**src/rtl/nx1_tmode_pkg.sv**
```systemverilog
// Shared constants for the X1turbo/turboZ mode-register block: port indices,
// mode-register bit positions, default reset image and port capability helper.
package nx1_tmode_pkg;

  localparam int P1FD0 = 0;
  localparam int P1FE0 = 1;
  localparam int P1FF0 = 2;

  localparam int MAX_PORTS = 8;

  // 1FD0: display timing control
  localparam int FD0_BIT_HIRESO  = 0;
  localparam int FD0_BIT_LINE400 = 1;
  localparam int FD0_BIT_PCG     = 2;
  localparam int FD0_BIT_SCROLL  = 3;

  // 1FE0: palette / blackout control
  localparam int FE0_BIT_BLACK   = 0;
  localparam int FE0_BIT_PALSEL  = 1;

  localparam logic [MAX_PORTS*8-1:0] DEF_RST_VAL = '0;

  // Plain X1turbo only decodes 1FD0/1FE0; 1FF0 and above belong to turboZ.
  function automatic bit port_functional(input int mode, input int p);
    return !(mode == 1 && p >= P1FF0);
  endfunction

endpackage

```
**src/rtl/nx1_tmode_chan.sv**
```systemverilog
// One mode-register port: staging register, active register and pending flag,
// with an optional immediate path that skips vblank staging.
module nx1_tmode_chan #(
  parameter int              DW  = 8,
  parameter logic [DW-1:0]   RST = '0,
  parameter bit              IMM = 1'b0
) (
  input  logic          clk_i,
  input  logic          rst_ni,
  input  logic          wr_i,
  input  logic [DW-1:0] d_i,
  input  logic          apply_i,
  output logic [DW-1:0] s_o,
  output logic [DW-1:0] a_o,
  output logic          p_o
);

  logic [DW-1:0] s_q, s_d;
  logic [DW-1:0] a_q, a_d;
  logic          p_q, p_d;

  always_comb begin
    s_d = s_q;
    a_d = a_q;
    p_d = 1'b0;
    if (wr_i) s_d = d_i;
    if (IMM) begin
      if (wr_i) a_d = d_i;
    end else begin
      // Apply uses the pre-edge staging value; a same-cycle write stays pending.
      if (apply_i && p_q) a_d = s_q;
      p_d = wr_i | (p_q & ~apply_i);
    end
  end

  always_ff @(posedge clk_i or negedge rst_ni) begin
    if (!rst_ni) begin
      s_q <= RST;
      a_q <= RST;
      p_q <= 1'b0;
    end else begin
      s_q <= s_d;
      a_q <= a_d;
      p_q <= p_d;
    end
  end

  assign s_o = s_q;
  assign a_o = a_q;
  assign p_o = p_q;

endmodule

```
**src/rtl/nx1_tmode_vsync.sv**
```systemverilog
// X1turbo mode registers with vblank-synchronised apply: port decode,
// vblank edge detect, apply pulse and CPU readback mux.
module nx1_tmode_vsync
  import nx1_tmode_pkg::*;
#(
  parameter int                        def_X1TURBO = 1,
  parameter int                        NUM_PORTS   = 3,
  parameter int                        DW          = 8,
  parameter logic [NUM_PORTS*DW-1:0]   RST_VAL     = DEF_RST_VAL[NUM_PORTS*DW-1:0],
  parameter logic [NUM_PORTS-1:0]      IMM_MASK    = '0,
  parameter logic [NUM_PORTS-1:0]      RD_MASK     = '1
) (
  input  logic                      CLK,
  input  logic                      I_RESET_N,
  input  logic [7:0]                I_D,
  input  logic                      I_WR,
  input  logic                      I_RD,
  input  logic [NUM_PORTS-1:0]      I_CS,
  input  logic                      I_VBLANK,
  output logic [7:0]                O_D,
  output logic                      O_DOE,
  output logic [NUM_PORTS*DW-1:0]   O_MODE,
  output logic [NUM_PORTS-1:0]      O_PENDING,
  output logic                      O_APPLY
);

  localparam bit TURBO = (def_X1TURBO != 0);

  logic                    vblank_q, apply_q, apply_d;
  logic                    apply, onehot;
  logic [NUM_PORTS-1:0]    wr, pend, func_mask;
  logic [DW-1:0]           s_arr [NUM_PORTS];
  logic [DW-1:0]           a_arr [NUM_PORTS];
  logic [NUM_PORTS*DW-1:0] mode_w;
  logic [DW-1:0]           rd_sel;

  assign onehot = (|I_CS) && ((I_CS & (I_CS - NUM_PORTS'(1))) == '0);
  assign apply  = I_VBLANK & ~vblank_q;

  genvar gi;
  generate
    for (gi = 0; gi < NUM_PORTS; gi++) begin : g_port
      localparam bit FUNC = port_functional(def_X1TURBO, gi);
      assign func_mask[gi] = FUNC;
      assign wr[gi]        = I_WR & I_CS[gi] & onehot & FUNC;

      nx1_tmode_chan #(
        .DW  (DW),
        .RST (RST_VAL[gi*DW +: DW]),
        .IMM (IMM_MASK[gi])
      ) u_chan (
        .clk_i   (CLK),
        .rst_ni  (I_RESET_N),
        .wr_i    (wr[gi]),
        .d_i     (I_D[DW-1:0]),
        .apply_i (apply),
        .s_o     (s_arr[gi]),
        .a_o     (a_arr[gi]),
        .p_o     (pend[gi])
      );

      assign mode_w[gi*DW +: DW] = a_arr[gi];
    end
  endgenerate

  assign apply_d = apply & (|pend);

  always_ff @(posedge CLK or negedge I_RESET_N) begin
    if (!I_RESET_N) begin
      vblank_q <= 1'b0;
      apply_q  <= 1'b0;
    end else begin
      vblank_q <= I_VBLANK;
      apply_q  <= apply_d;
    end
  end

  // Non-functional ports contribute nothing, so they read back as zero.
  always_comb begin
    rd_sel = '0;
    for (int p = 0; p < NUM_PORTS; p++) begin
      if (I_CS[p] && func_mask[p]) rd_sel = rd_sel | s_arr[p];
    end
  end

  assign O_DOE     = TURBO & I_RD & onehot & (|(I_CS & RD_MASK));
  assign O_D       = O_DOE ? 8'(rd_sel) : 8'h00;
  assign O_MODE    = TURBO ? mode_w : '0;
  assign O_PENDING = TURBO ? pend : '0;
  assign O_APPLY   = TURBO ? apply_q : 1'b0;

endmodule

```
**config.mk**
```make
export PLATFORM = ihp-sg13g2
export DESIGN_NAME = nx1_tmode_vsync
export DESIGN_NICKNAME = d
export VERILOG_FILES = /design/src/rtl/nx1_tmode_pkg.sv /design/src/rtl/nx1_tmode_chan.sv /design/src/rtl/nx1_tmode_vsync.sv
export SDC_FILE = /design/constraint.sdc
export NUM_CORES = 1
export LEC_CHECK = 0
export BUFFER_PORTS_ARGS = -buffer_cell sg13g2_buf_4
export CORE_MARGIN = 20
export CORE_UTILIZATION = 55
export CTS_CLUSTER_DIAMETER = 150
export DETAILED_ROUTE_END_ITERATION = 10
export HOLD_SLACK_MARGIN = 0.05
export MAX_ROUTING_LAYER = Metal4
export PLACE_DENSITY_LB_ADDON = 0.2
export SLEW_MARGIN = 40
export SYNTH_ARGS = -nofsm -noshare
export SYNTH_HDL_FRONTEND = slang
export SYNTH_SLANG_ARGS = --single-unit
```
**constraint.sdc**
```tcl
create_clock -name CLK -period 1.45 [get_ports CLK]
set_input_delay 0 -clock CLK [delete_from_list [all_inputs] [get_ports CLK]]
set_output_delay 0 -clock CLK [all_outputs]
set_load 0.05 [all_outputs]
```
== Yosys cells after proc, flatten, opt, wreduce, memory -nomap -nowiden ==
Cells that the tools add are included.
Storage, ports and cells
  register bits: 37
  bits of input ports: 16
  logic and storage cells: 36
Cells by class
  add/subtract/negate cells: 1
  mux-type cells: 3
  bitwise operators: 17
  reductions and logical operators: 6
Operator list (number)
  2-to-1 mux 8 bit: 3
  bitwise AND 1 bit: 11
  OR 8 bit: 1
  OR reduction 3 bit: 2
  bitwise AND 3 bit: 1
  logical AND 1 bit: 3
  logical NOT 3 bit: 1
  subtractor 3 x 1 -> 3 bit (second input constant): 1
  NOT 1 bit: 2
  OR 1 bit: 2

== Depth between registers and ports, before layout ==
Gate-level depths: netlist of the first run.
  depth in word-level cells: 7
  gate-level depth with buffers: 3
  gate-level depth less buffers: 3

== By module ==
From an unflattened synthesis of the first run, not the netlist that was laid out.
Unflattened totals
  cells, all modules: 146
  area, all modules: 3893.4 µm²
By module, submodules not included
  nx1_tmode_chan: instances 3, cells each 37, area an instance 1166.7 µm², sequential area each 832.8 µm²
  nx1_tmode_vsync: instances 1, cells each 35, area an instance 393.4 µm², sequential area each 98.0 µm²

== Worst setup path before layout of the first run ==
Ideal clock, no wire load.
  path type: register to register
  start: register vblank_q
  end: register g_port[0].u_chan.a_q[0]
  setup time: 0.121 ns
  arrival time: 0.579 ns
  data required time: 1.329 ns
  slack: 0.750 ns
  stages on the path, launching flop included: 4
  buffers on the path: 0
  clock period less this slack: 0.700 ns
  cell sequence: dfrbpq_1 -> nor2b_1 -> nand2_2 -> mux2_1
Between the ends
  word-level cells in the longest chain between the ends: 3
Ends and longest elaborated chain
  from (decl): RTL line nx1_tmode_vsync.sv:29  | logic vblank_q, apply_q, apply_d;
  from (signal assigned): RTL line nx1_tmode_vsync.sv:70  | vblank_q <= 1'b0;
  from (signal assigned): RTL line nx1_tmode_vsync.sv:73  | vblank_q <= I_VBLANK;
  NOT 1 bit: RTL line nx1_tmode_vsync.sv:38  | assign apply = I_VBLANK & ~vblank_q;
  bitwise AND 1 bit: RTL line nx1_tmode_vsync.sv:38
  logical AND 1 bit: RTL line nx1_tmode_chan.sv:31  | if (apply_i && p_q) a_d = s_q;
  to (signal assigned): RTL line nx1_tmode_chan.sv:39  | a_q <= RST;
  to (signal assigned): RTL line nx1_tmode_chan.sv:43  | a_q <= a_d;
  to (decl): RTL line nx1_tmode_chan.sv:19  | logic [DW-1:0] a_q, a_d;
No other way between the ends.
A chain may end at the register's enable or synchronous reset.

== Worst setup path after layout of the first run ==
  start: input port I_CS[1]
  end: output port O_D[2]
Between the ends
  word-level cells in the longest chain between the ends: 7
  elaborated cells between the ends (all ways): 9
  those cells by class: add/sub (1); mux (2); bitwise (3); reduce/logical (3)
Ends and longest elaborated chain
  from (decl): RTL line nx1_tmode_vsync.sv:18  | input logic [NUM_PORTS-1:0] I_CS,
  subtractor 3 x 1 -> 3 bit: RTL line nx1_tmode_vsync.sv:37  | assign onehot = (|I_CS) && ((I_CS & (I_CS - NUM_PORTS'(1))) == '0);
  bitwise AND 3 bit: RTL line nx1_tmode_vsync.sv:37
  logical NOT 3 bit: RTL line nx1_tmode_vsync.sv:37
  logical AND 1 bit: RTL line nx1_tmode_vsync.sv:37
  bitwise AND 1 bit (2 in a row): RTL line nx1_tmode_vsync.sv:86  | assign O_DOE = TURBO & I_RD & onehot & (|(I_CS & RD_MASK));
  2-to-1 mux 8 bit *: RTL line nx1_tmode_vsync.sv:87  | assign O_D = O_DOE ? 8'(rd_sel) : 8'h00;
  to (decl): RTL line nx1_tmode_vsync.sv:20  | output logic [7:0] O_D,
Mark *: on every way between the ends. The rest lies on a longest branch, timed or not.

==> qor_table.md, run 1 <==
| Step | Metric | Value |
|:---|:---|:---|
| layout | Share of cells above drive strength 1 | 0.306 |
| setup path | Worst endpoint required time | 1450 ps |
| routing | Antenna violation net count after detailed routing | 0 |
| place | Area post-placement | 0.00352 mm² |
| layout | Layout Cell Area excl Fill | 0.00388 mm² |
| pwr | Combinational share of power | 0.284 |
| pwr | VDD IR-drop max | 0.00302 V |
| clock network | CTS Sinks | 37 |
| layout | Area growth syn-to-layout | 36.7% |
| job | Number of violations of the max-capacitance limit | 0 |
| pwr | Clock power frac | 0.138 |
| setup path | Arrival time at the worst endpoint | 1160 ps |
| timing | Max-fanout violation count | 0 |
| die | Number of top-level pins | 53 |
| yosys | Most used flip-flop cell after synthesis | dfrbpq_1 |
| yosys | Portion of the post-synthesis area used by sequential elements | 0.638 |
| die | Die outline area | 0.0125 mm² |
| die | N_taps | 0 |
| pwr | P per Cell Area | 856 mW/mm² |
| timing | Pins Over Slew Limit | 0 |
| die | Die outline height | 112 µm |
| timing | Final hold violations | 0 |
| clock network | Maximum clock insertion buffer count | 2 |
| clock network | CTS clk-pin slew, worst paths | 40 ps |
| pwr | Leakage Power | 98.1 nW |
| place | Post-Place Setup Slack | 566 ps |
| yosys | Post-synthesis cell type count | 17 |
| routing | DRC violations left | 0 |
| yosys | Most used standard cells in the synthesized netlist | dfrbpq_1 (37), mux2_1 (32), buf_1 (11), nor2_1 (10), a22oi_1 (8) |
| yosys | Yosys top cell area share | 0.638 |
| yosys | Count of state elements after synthesis | 37 |
| global routing | Global-route wire length before repair | 8880 µm |
| worst hold path | Type of the most critical hold path | in -> reg |
| timing | Final period utilization | 0.798 |
| clock network | Resized cells post-CTS | 0 |
| yosys | Netlist Area Pre-Place | 0.00284 mm² |
| pwr | P_int | 2.43 mW |
| timing | Worst-Margin Slew | 231 ps |
| place | Global placer's final weighted congestion | 0.732 |
| setup path | Startpoint type of the worst setup path | input port |
| yosys | Count leader, synth | dfrbpq_1 |
| die | Core Region | 0.00487 mm² |
| yosys | Gate Count Post-Synth | 118 |
| layout | Net count of the finished layout | 208 |
| timing | Top achievable clock speed | 865 MHz |
| outcome | Run status | finished, final reports clean |
| setup path | Category of the worst setup path capture point | output port |
| setup path | Critical path class | in -> out |
| yosys | Average size of a mapped cell | 24.1 µm² |
| die | Row Count | 18 |
| timing | Final-layout setup total negative slack | 0 ps |
| clock network | Post-cts hold buffer count | 13 |
| global routing | Vias in the first global route | 1252 |
| routing | TritonRoute pass-1 iters | 4 |
| global routing | All-Layer GR Usage | 0.0952 |
| routing | Average wire length per cell after detail routing | 29.9 µm |
| clock network | CTS H-Tree Depth | 3 |
| die | Effective utilization at floorplan | 0.584 |
| timing | Final setup viols | 0 |
| routing | Final wirelength | 5780 µm |
| clock network | TritonCTS clock tree | done |
| clock network | Number of buffers added for setup after CTS | 0 |
| yosys | Top cell type by total area after synthesis | dfrbpq_1 |
| pwr | Power dissipated by switching net loads | 0.897 mW |
| layout | Final standard cell utilization of the core | 0.798 |
| layout | Inserted Diodes | 0 |
| yosys | Yosys synthesis warning count | 1 |
| timing | Minimum clock period after layout | 1160 ps |
| timing | Slew margin rel. | 0.908 |
| pwr | Part of the power in registers | 0.577 |
| clock network | Cts bufs inserted | 9 |
| clock network | CTS root buffer | buf_4 |
| place | Quantity of I/O buffers inserted on ports | 44 |
| timing | Final worst setup slack | 293 ps |
| routing | Via count of the routed design | 1114 |
| routing | First-iteration detailed-routing DRC count | 52 |
| setup path | Peak fanout along the critical path | 8 |
| global routing | Overflow left after global routing | 0 |
| place | Half-perimeter wire length after detailed placement | 4410 µm |
| global routing | Maximum number of pins on one net before global-route repair | 9 |
| timing | Setup Skew | 1.84 ps |
| timing | RSZ-0062 raised after global routing | false |
| routing | Via density per instance | 5.77 |
| yosys | Main area contributors after synthesis | dfrbpq_1 (64%), mux2_1 (20%), a22oi_1 (3.1%) |
| global routing | Antenna violations before repair | 0 |
| pwr | Fraction of power spent switching nets | 0.270 |
| clock network | Skew-Pair Late Insertion Delay | 220 ps |
| die | Die outline width | 112 µm |
[kinds of logic after synthesis]
family | share of synthesized area
AND/OR/NAND/NOR | 0.0799
multiplexers | 0.204
other | 0.00256
buffers and inverters | 0.0320
AO/OA/AOI/OAI | 0.0427
flip-flops | 0.638
[area by class of cell]
type,instances,area [µm²]
clock inverter,3,16.3
inverter,2,10.9
sequential,37,1810
multi-input combinational,67,929
timing repair buffer,67,924
tie,8,58.1
fill,172,985
clock buffer,9,131
[worst max-delay path: stages]
cell           delay [ps]
dlygate4sd3_1         350
buf_4                 100
nor2b_1               130
buf_1                 200
a22oi_1               130
nor2_1                 90
buf_4                 150
[path summary, 6_finish.rpt]
kind | startpoint | cells past startpoint | to | slack [ps]
setup / recovery | I_CS[1] | 7 | O_D[2] | 290
hold / removal | I_WR | 4 | g_port[1].u_chan.p_o | 70
setup reg to reg | vblank_q | 3 | g_port[1].u_chan.a_o[2] | 630
hold reg to reg | g_port[2].u_chan.p_o | 1 | g_port[2].u_chan.p_o | 310
max in group asynchronous | I_RESET_N | 4 | g_port[0].u_chan.a_o[7] | 600
min in group asynchronous | I_RESET_N | 2 | g_port[1].u_chan.a_o[2] | 350
[state kept, by name, indices dropped and copies added, names as in the netlist]
| name | cells |
|---|---|
| g_port.u_chan.p_o | 3 |
| vblank_q | 1 |
| g_port.u_chan.s_o | 16 |
| g_port.u_chan.a_o | 16 |
| O_APPLY | 1 |
[power by group through the flow]
stage	clock, mW	combinational [mW]	sequential (mW)
finish	0.460	0.944	1.92
global placement	0	0.917	1.92
detailed placement	0	0.933	1.94
CTS	0.472	0.956	1.92
floorplan	0	0.243	2.23
global route	0.504	0.989	1.94
[metal layers]
layer	GRT usage	up-vias	wire, µm	share of wire
Metal1	-	580	-	-
Metal2	0.179	518	3090	0.54
Metal3	0.104	16	2620	0.45
Metal4	0	0	61	0.011
Metal5	-	-	0	0
[metrics by stage]
stage / hold slack, ps / instances / power (mW)
finish: 66.9 / 193 / 3.32
global placement: 98.8 / 168 / 2.84
CTS: 57.9 / 193 / 3.35
detailed placement: 101 / 168 / 2.87
floorplan: 32.2 / 125 / 2.47
global route: 71.5 / 193 / 3.44
[placed cells by master (no fill, tap or decap)]
cell	count
a21o_1	2
nand2b_2	2
a22oi_1	8
nor2_1	10
mux2_1	32
nand2_2	2
nand2b_1	1
nand2_1	1
buf_4	53
tielo	8
o21ai_1	1
nor3_1	2
dlygate4sd3_1	13
nor3_2	2
inv_1	5
buf_1	10
and2_1	1
nor2b_1	3
dfrbpq_1	37
No activity file was read; power rests on OpenSTA's default activity.
==> run 2, diff against run 1 <==
CORE_UTILIZATION = 46   (was 55)
clock period = 0.9 ns   (was 1.45 ns; I/O delays follow)
==> run 2 against run 1 <==
Effect of this change: flip-flop and latch count unchanged; die area up 12%; global-route usage down 1.4 points; non-clock buffer count up 3; sequential share of layout area down 0.087 points; combinational power up 60%; critical endpoint is now g_port[1].u_chan.a_o[7]; via count down 0.27%; total power up 60%; largest cell class unchanged; setup slack worse by 190 ps.
==> qor_table.md, run 2 (same netlist as run 1, synthesis figures left out) <==
| Step | Metric | Value | Change |
|:---|:---|:---|:---|
| setup path | End point of the critical path | g_port[1].u_chan.a_o[7] | was O_D[2] |
| routing | Antenna violation net count after detailed routing | 0 | unchanged |
| die | Die outline width | 119 µm | was 112 µm |
| setup path | Slowest Stage Delay on Critical Path | 210 ps | was 350 ps |
| clock network | CTS Sinks | 37 | unchanged |
| timing | Setup Skew | 1.63 ps | was 1.84 ps |
| layout | Layout Cell Area excl Fill | 0.00389 mm² | was 0.00388 mm² |
| layout | Inserted Diodes | 0 | unchanged |
| setup path | Category of the worst setup path capture point | flop | was output port |
| timing | Final period utilization | 0.884 |  |
| timing | Minimum clock period after layout | 796 ps |  |
| die | Effective utilization at floorplan | 0.480 | was 0.584 |
| routing | Metal4 layer wire length in the routed design | 83 µm | was 61 µm |
| pwr | P per Cell Area | 1370 mW/mm² | was 856 mW/mm² |
| pwr | P_int | 3.91 mW | was 2.43 mW |
| timing | Final-layout setup total negative slack | 0 ps | unchanged |
| global routing | Maximum number of pins on one net before global-route repair | 9 | unchanged |
| layout | Share of cells above drive strength 1 | 0.321 | was 0.306 |
| global routing | All-Layer GR Usage | 0.0810 | was 0.0952 |
| routing | TritonRoute pass-1 iters | 4 | unchanged |
| place | Area post-placement | 0.00355 mm² | was 0.00352 mm² |
| place | Quantity of I/O buffers inserted on ports | 44 | unchanged |
| global routing | Overflow left after global routing | 0 | unchanged |
| timing | Max-fanout violation count | 0 | unchanged |
| routing | DRC violations left | 0 | unchanged |
| layout | Leading cell type in the layout, fill and taps excluded | buf_4 | unchanged |
| timing | Hold Slack | 168 ps | was 66.9 ps |
| layout | Final standard cell utilization of the core | 0.657 | was 0.798 |
| setup path | Arrival time at the worst endpoint | 900 ps | was 1160 ps |
| die | Row Count | 20 | was 18 |
| setup path | Peak fanout along the critical path | 8 | unchanged |
| die | Core Region | 0.00591 mm² | was 0.00487 mm² |
| layout | Count of non-filler cells in the finished layout | 196 | was 193 |
| pwr | Fraction of power spent switching nets | 0.266 | was 0.270 |
| place | Global placer's final weighted congestion | 0.672 | was 0.732 |
| die | N_taps | 0 | unchanged |
| clock network | Cts bufs inserted | 9 | unchanged |
| layout | Most frequent cells in the layout | buf_4 (54), dfrbpq_1 (37), mux2_1 (32), buf_1 (12) | was buf_4 (53), dfrbpq_1 (37), mux2_1 (32), dlygate4sd3_1 (13) |
| outcome | Run status | finished, final reports clean | unchanged |
| routing | Final wirelength | 5720 µm | was 5780 µm |
| setup path | Startpoint type of the worst setup path | flop | was input port |
| timing | RSZ-0062 raised after global routing | false | unchanged |
| setup path | Endpoint of the most critical register-to-register path | g_port[1].u_chan.a_o[7] | was g_port[1].u_chan.a_o[2] |
| clock network | CTS H-Tree Depth | 3 | unchanged |
| setup path | Worst setup slack for register-to-register paths | 100 ps | was 630 ps |
| setup path | Critical path class | reg -> reg | was in -> out |
| timing | Top achievable clock speed | 1260 MHz |  |
| worst hold path | Hold-critical path depth | 4 | unchanged |
| clock network | Skew-Pair Late Insertion Delay | 220 ps | about the same |
| timing | Final hold violations | 0 | unchanged |
| routing | Via density per instance | 5.67 | was 5.77 |
| timing | Final setup viols | 0 | unchanged |
| timing | Slew margin rel. | 0.904 | was 0.908 |
| place | Post-Place Setup Slack | 76.1 ps | was 566 ps |
| pwr | VDD IR-drop max | 0.0113 V | was 0.00302 V |
| timing | Final worst setup slack | 104 ps | was 293 ps |
| global routing | Antenna violations before repair | 0 | unchanged |
| clock network | CTS clk-pin slew, worst paths | 40 ps | about the same |
| pwr | Overall power consumption | 5.32 mW | was 3.32 mW |
| pwr | Leakage Power | 162 nW | was 98.1 nW |
| timing | Pins Over Slew Limit | 0 | unchanged |
| clock network | Maximum clock insertion buffer count | 2 | unchanged |
| setup path | Cells on worst reg2reg path | 3 | unchanged |
| worst hold path | Type of the most critical hold path | in -> reg | unchanged |
| routing | Wire length on Metal3 | 2660 µm | was 2620 µm |
| routing | Average wire length per cell after detail routing | 29.2 µm | was 29.9 µm |
| die | Die outline height | 119 µm | was 112 µm |
| setup path | Critical Path Source | vblank_q | was I_CS[1] |
| routing | Via count of the routed design | 1111 | was 1114 |
| clock network | CTS root buffer | buf_4 | unchanged |
| job | Number of violations of the max-capacitance limit | 0 | unchanged |
| pwr | Clock power frac | 0.139 | was 0.138 |
| global routing | Vias in the first global route | 1243 | was 1252 |
| setup path | Worst endpoint required time | 1000 ps | was 1450 ps |
| setup path | Max stage delay cell, worst path | nand2_2 | was dlygate4sd3_1 |
| layout | Area growth syn-to-layout | 36.9% | was 36.7% |
| clock network | TritonCTS clock tree | done | unchanged |
| die | Number of top-level pins | 53 | unchanged |
| timing | Worst-Margin Slew | 240 ps | was 231 ps |
| pwr | Part of the power in registers | 0.578 | was 0.577 |
| global routing | Global-route wire length before repair | 8680 µm | was 8880 µm |
| routing | First-iteration detailed-routing DRC count | 64 | was 52 |
| place | Placed cell count | 171 | was 168 |
| place | Half-perimeter wire length after detailed placement | 4330 µm | was 4410 µm |
| routing | Wire length on Metal2 | 2980 µm | was 3090 µm |
| setup path | Worst path top cell family by delay | simple AND/OR/NAND/NOR gates | was buffers and inverters |
| setup path | CP Cell Sequence | nor2b_1 -> nand2_2 -> mux2_1 | was dlygate4sd3_1 -> buf_4 -> nor2b_1 -> buf_1 -> a22oi_1 -> nor2_1 -> buf_4 |
| pwr | Combinational share of power | 0.283 | was 0.284 |
| setup path | Crit path buf inv count | 0 | was 4 |
| setup path | Number of logic stages on the critical path including buffering | 3 | was 7 |
| die | Die outline area | 0.0141 mm² | was 0.0125 mm² |
| setup path | Beginning of the worst register-to-register path | vblank_q | unchanged |
| pwr | Power dissipated by switching net loads | 1.42 mW | was 0.897 mW |
| layout | Net count of the finished layout | 211 | was 208 |
-- run 2: worst reg2reg max path, delay by kind of cell, from the launching register on --
kind / cells / stage delay, ps
AND/OR/NAND/NOR: 2 / 320
flip-flops: 1 / 180
multiplexers: 1 / 180
-- run 2: worst min path at each step --
| stage | startpoint | end | slack, ps |
|---|---|---|---|
| final | I_CS[0] | g_port[1].u_chan.p_o | 170 |
| after global placement | I_VBLANK | vblank_q | 100 |
| after floorplan | I_VBLANK | vblank_q | 30 |
| after detailed placement | I_VBLANK | vblank_q | 100 |
| after global routing | I_CS[0] | g_port[1].u_chan.p_o | 160 |
| after CTS | I_CS[0] | g_port[1].u_chan.p_o | 160 |
-- run 2: power groups by stage --
| stage | sequential (mW) | clock (mW) | combinational (mW) |
|---|---|---|---|
| 2_1_floorplan | 3.59 | 0 | 0.391 |
| 3_3_place_gp | 3.11 | 0 | 1.48 |
| 4_1_cts | 3.09 | 0.754 | 1.53 |
| 5_1_grt | 3.12 | 0.811 | 1.59 |
| 6_report | 3.08 | 0.739 | 1.51 |
| 3_5_place_dp | 3.11 | 0 | 1.49 |
-- run 2: timing repair --
action,4_1_cts,5_1_grt
hold buffers,10,0
gates resized for setup,0,0
setup buffers,0,3
setup endpoints to repair,0,1
hold endpoints to repair,20,0
-- run 2: final cells by class --
type                            instances  area [µm²]
Clock buffer                            9         131
Clock inverter                          3        16.3
Fill cell                             263        2030
Inverter                                2        10.9
Multi-Input combinational cell         67         929
Sequential cell                        37        1810
Tie cell                                8        58.1
Timing Repair Buffer                   70         931
-- run 2: routing by layer --
metal	track usage	part of all wire	up-vias
Metal1	-	-	580
Metal2	0.146	0.52	515
Metal3	0.0933	0.47	16
Metal4	0	0.015	0
Metal5	-	0	-
==> run 3, diff against run 2 <==
CORE_UTILIZATION = 40   (was 46)
==> run 3 against run 2 <==
Effect of this change: final area is 0.33% lower; total power is essentially flat; largest power group unchanged; highest routed layer unchanged; first-iteration DRC count decreased by 48%; non-clock buffer count unchanged; critical endpoint is now g_port[0].u_chan.a_o[7]; combinational power about the same.
==> qor_table.md, run 3 (same netlist as run 1, synthesis figures left out) <==
| Step | Metric | Value | Change |
|:---|:---|:---|:---|
| place | Global placer's final weighted congestion | 0.653 | was 0.672 |
| timing | Pins Over Slew Limit | 0 | unchanged |
| pwr | Power dissipated by switching net loads | 1.42 mW | about the same |
| pwr | VDD IR-drop max | 0.00822 V | was 0.0113 V |
| clock network | CTS root buffer | buf_4 | unchanged |
| setup path | Worst setup slack for register-to-register paths | 60 ps | was 100 ps |
| pwr | Part of the power in registers | 0.580 | was 0.578 |
| timing | Final-layout setup total negative slack | 0 ps | unchanged |
| pwr | Fraction of power spent switching nets | 0.266 | about the same |
| clock network | Skew-Pair Late Insertion Delay | 220 ps | about the same |
| layout | Layout Cell Area excl Fill | 0.00388 mm² | was 0.00389 mm² |
| setup path | CP Cell Sequence | nor2b_1 -> nand2_2 -> mux2_1 | unchanged |
| place | Area post-placement | 0.00357 mm² | was 0.00355 mm² |
| pwr | Clock power frac | 0.137 | was 0.139 |
| setup path | Peak fanout along the critical path | 8 | unchanged |
| global routing | Antenna violations before repair | 0 | unchanged |
| timing | Slew margin rel. | 0.909 | was 0.904 |
| job | Number of violations of the max-capacitance limit | 0 | unchanged |
| layout | Leading cell type in the layout, fill and taps excluded | buf_4 | unchanged |
| timing | Worst-Margin Slew | 228 ps | was 240 ps |
| layout | Area growth syn-to-layout | 36.5% | was 36.9% |
| setup path | Category of the worst setup path capture point | flop | unchanged |
| global routing | All-Layer GR Usage | 0.0734 | was 0.0810 |
| pwr | Combinational share of power | 0.282 | was 0.283 |
| setup path | Startpoint type of the worst setup path | flop | unchanged |
| setup path | Worst endpoint required time | 1000 ps | about the same |
| timing | Max-fanout violation count | 0 | unchanged |
| setup path | Number of logic stages on the critical path including buffering | 3 | unchanged |
| clock network | Cts bufs inserted | 9 | unchanged |
| setup path | Arrival time at the worst endpoint | 940 ps | was 900 ps |
| die | Effective utilization at floorplan | 0.426 | was 0.480 |
| global routing | Global-route wire length before repair | 8580 µm | was 8680 µm |
| timing | Minimum clock period after layout | 837 ps | was 796 ps |
| routing | Final wirelength | 5670 µm | was 5720 µm |
| setup path | Critical path class | reg -> reg | unchanged |
| outcome | Run status | finished, final reports clean | unchanged |
| timing | Final period utilization | 0.930 | was 0.884 |
| worst hold path | Hold-critical path depth | 4 | unchanged |
| routing | Via density per instance | 5.49 | was 5.67 |
| clock network | CTS clk-pin slew, worst paths | 40 ps | about the same |
| clock network | Maximum clock insertion buffer count | 2 | unchanged |
| clock network | CTS H-Tree Depth | 3 | unchanged |
| global routing | Vias in the first global route | 1203 | was 1243 |
| routing | TritonRoute pass-1 iters | 4 | unchanged |
| pwr | Leakage Power | 202 nW | was 162 nW |
| die | Core Region | 0.00667 mm² | was 0.00591 mm² |
| setup path | Cells on worst reg2reg path | 3 | unchanged |
| layout | Inserted Diodes | 0 | unchanged |
| routing | DRC violations left | 0 | unchanged |
| layout | Most frequent cells in the layout | buf_4 (53), dfrbpq_1 (37), mux2_1 (32), buf_1 (16) | was buf_4 (54), dfrbpq_1 (37), mux2_1 (32), buf_1 (12) |
| timing | Final setup viols | 0 | unchanged |
| die | N_taps | 0 | unchanged |
| timing | Top achievable clock speed | 1190 MHz | was 1260 MHz |
| setup path | Crit path buf inv count | 0 | unchanged |
| global routing | Overflow left after global routing | 0 | unchanged |
| worst hold path | Type of the most critical hold path | in -> reg | unchanged |
| timing | Setup Skew | 3.05 ps | was 1.63 ps |
| clock network | TritonCTS clock tree | done | unchanged |
| place | Half-perimeter wire length after detailed placement | 4500 µm | was 4330 µm |
| clock network | Resized cells post-CTS | 0 | unchanged |
| routing | Via count of the routed design | 1076 | was 1111 |
| pwr | Overall power consumption | 5.32 mW | about the same |
| die | Die outline area | 0.0154 mm² | was 0.0141 mm² |
| routing | Average wire length per cell after detail routing | 28.9 µm | was 29.2 µm |
| pwr | P_int | 3.90 mW | was 3.91 mW |
| routing | First-iteration detailed-routing DRC count | 33 | was 64 |
| routing | Antenna violation net count after detailed routing | 0 | unchanged |
| global routing | Maximum number of pins on one net before global-route repair | 9 | unchanged |
| layout | Net count of the finished layout | 211 | unchanged |
| die | Number of top-level pins | 53 | unchanged |
| die | Die outline width | 124 µm | was 119 µm |
| timing | Final hold violations | 0 | unchanged |
| place | Quantity of I/O buffers inserted on ports | 44 | unchanged |
| clock network | CTS Sinks | 37 | unchanged |
| layout | Share of cells above drive strength 1 | 0.301 | was 0.321 |
| die | Row Count | 21 | was 20 |
| timing | RSZ-0062 raised after global routing | false | unchanged |
| die | Die outline height | 124 µm | was 119 µm |
| pwr | P per Cell Area | 1370 mW/mm² | about the same |
| setup path | Max stage delay cell, worst path | nand2_2 | unchanged |
| setup path | Slowest Stage Delay on Critical Path | 240 ps | was 210 ps |
| setup path | Worst path top cell family by delay | simple AND/OR/NAND/NOR gates | unchanged |
## run 3: changes by cell type in the layout (fill, tap and decap cells not counted)
cell | previous run | this run
buf_4 | 54 | 53
buf_1 | 12 | 16
buf_2 | 3 | 0
## run 3: worst register-to-register path, stage by stage (launching register included)
cell and delay (ps):
dfrbpq_1 180, nor2b_1 110, nand2_2 240, mux2_1 190
## run 3: repair_timing
item                      in CTS  in global routing
setup buffers                  0                  0
hold endpoints to repair      19                  0
hold buffers                  10                  0
## run 3: power groups by stage
stage,clock network [mW],registers (mW),logic [mW]
detailed placement,0,3.12,1.49
floorplan,0,3.59,0.391
global route,0.814,3.14,1.58
finish,0.732,3.09,1.50
CTS,0.751,3.10,1.52
global placement,0,3.12,1.48
## run 3: through the flow
stage | cells | util | setup slack, ps | hold WS, ps
final | 196 | 0.581 | 63.1 | 185
after detailed placement | 174 | 0.535 | 81.5 | 100
after global routing | 196 | 0.581 | 11.0 | 189
after global placement | 174 | 0.535 | 96.9 | 99.6
after CTS | 196 | 0.581 | 66.7 | 191
after floorplan | 125 | - | 200 | 32.2
## run 3: final cells by class
| class | instances | area [µm²] |
|---|---|---|
| multi-input cells | 67 | 929 |
| inverters | 2 | 10.9 |
| repair buffers | 70 | 918 |
| clock buffers | 9 | 131 |
| clock inverters | 3 | 16.3 |
| flip-flops and latches | 37 | 1810 |
| tie cells | 8 | 58.1 |
| fillers | 353 | 2790 |
## run 3: path summary, 6_finish.rpt
check	from	to
max in group asynchronous	I_RESET_N	g_port[1].u_chan.s_o[4]
min	I_CS[0]	g_port[1].u_chan.p_o
max	vblank_q	g_port[0].u_chan.a_o[7]
max reg2reg	vblank_q	g_port[0].u_chan.a_o[7]
min reg2reg	g_port[2].u_chan.p_o	g_port[2].u_chan.p_o
min in group asynchronous	I_RESET_N	g_port[0].u_chan.s_o[6]
## run 3: per-layer routing
layer | GRT usage | wire, µm | vias to the layer above | part of all wire
Metal5 | - | 0 | - | 0
Metal2 | 0.139 | 3200 | 487 | 0.56
Metal3 | 0.0793 | 2420 | 8 | 0.43
Metal1 | - | - | 581 | -
Metal4 | 0 | 50 | 0 | 0.0088
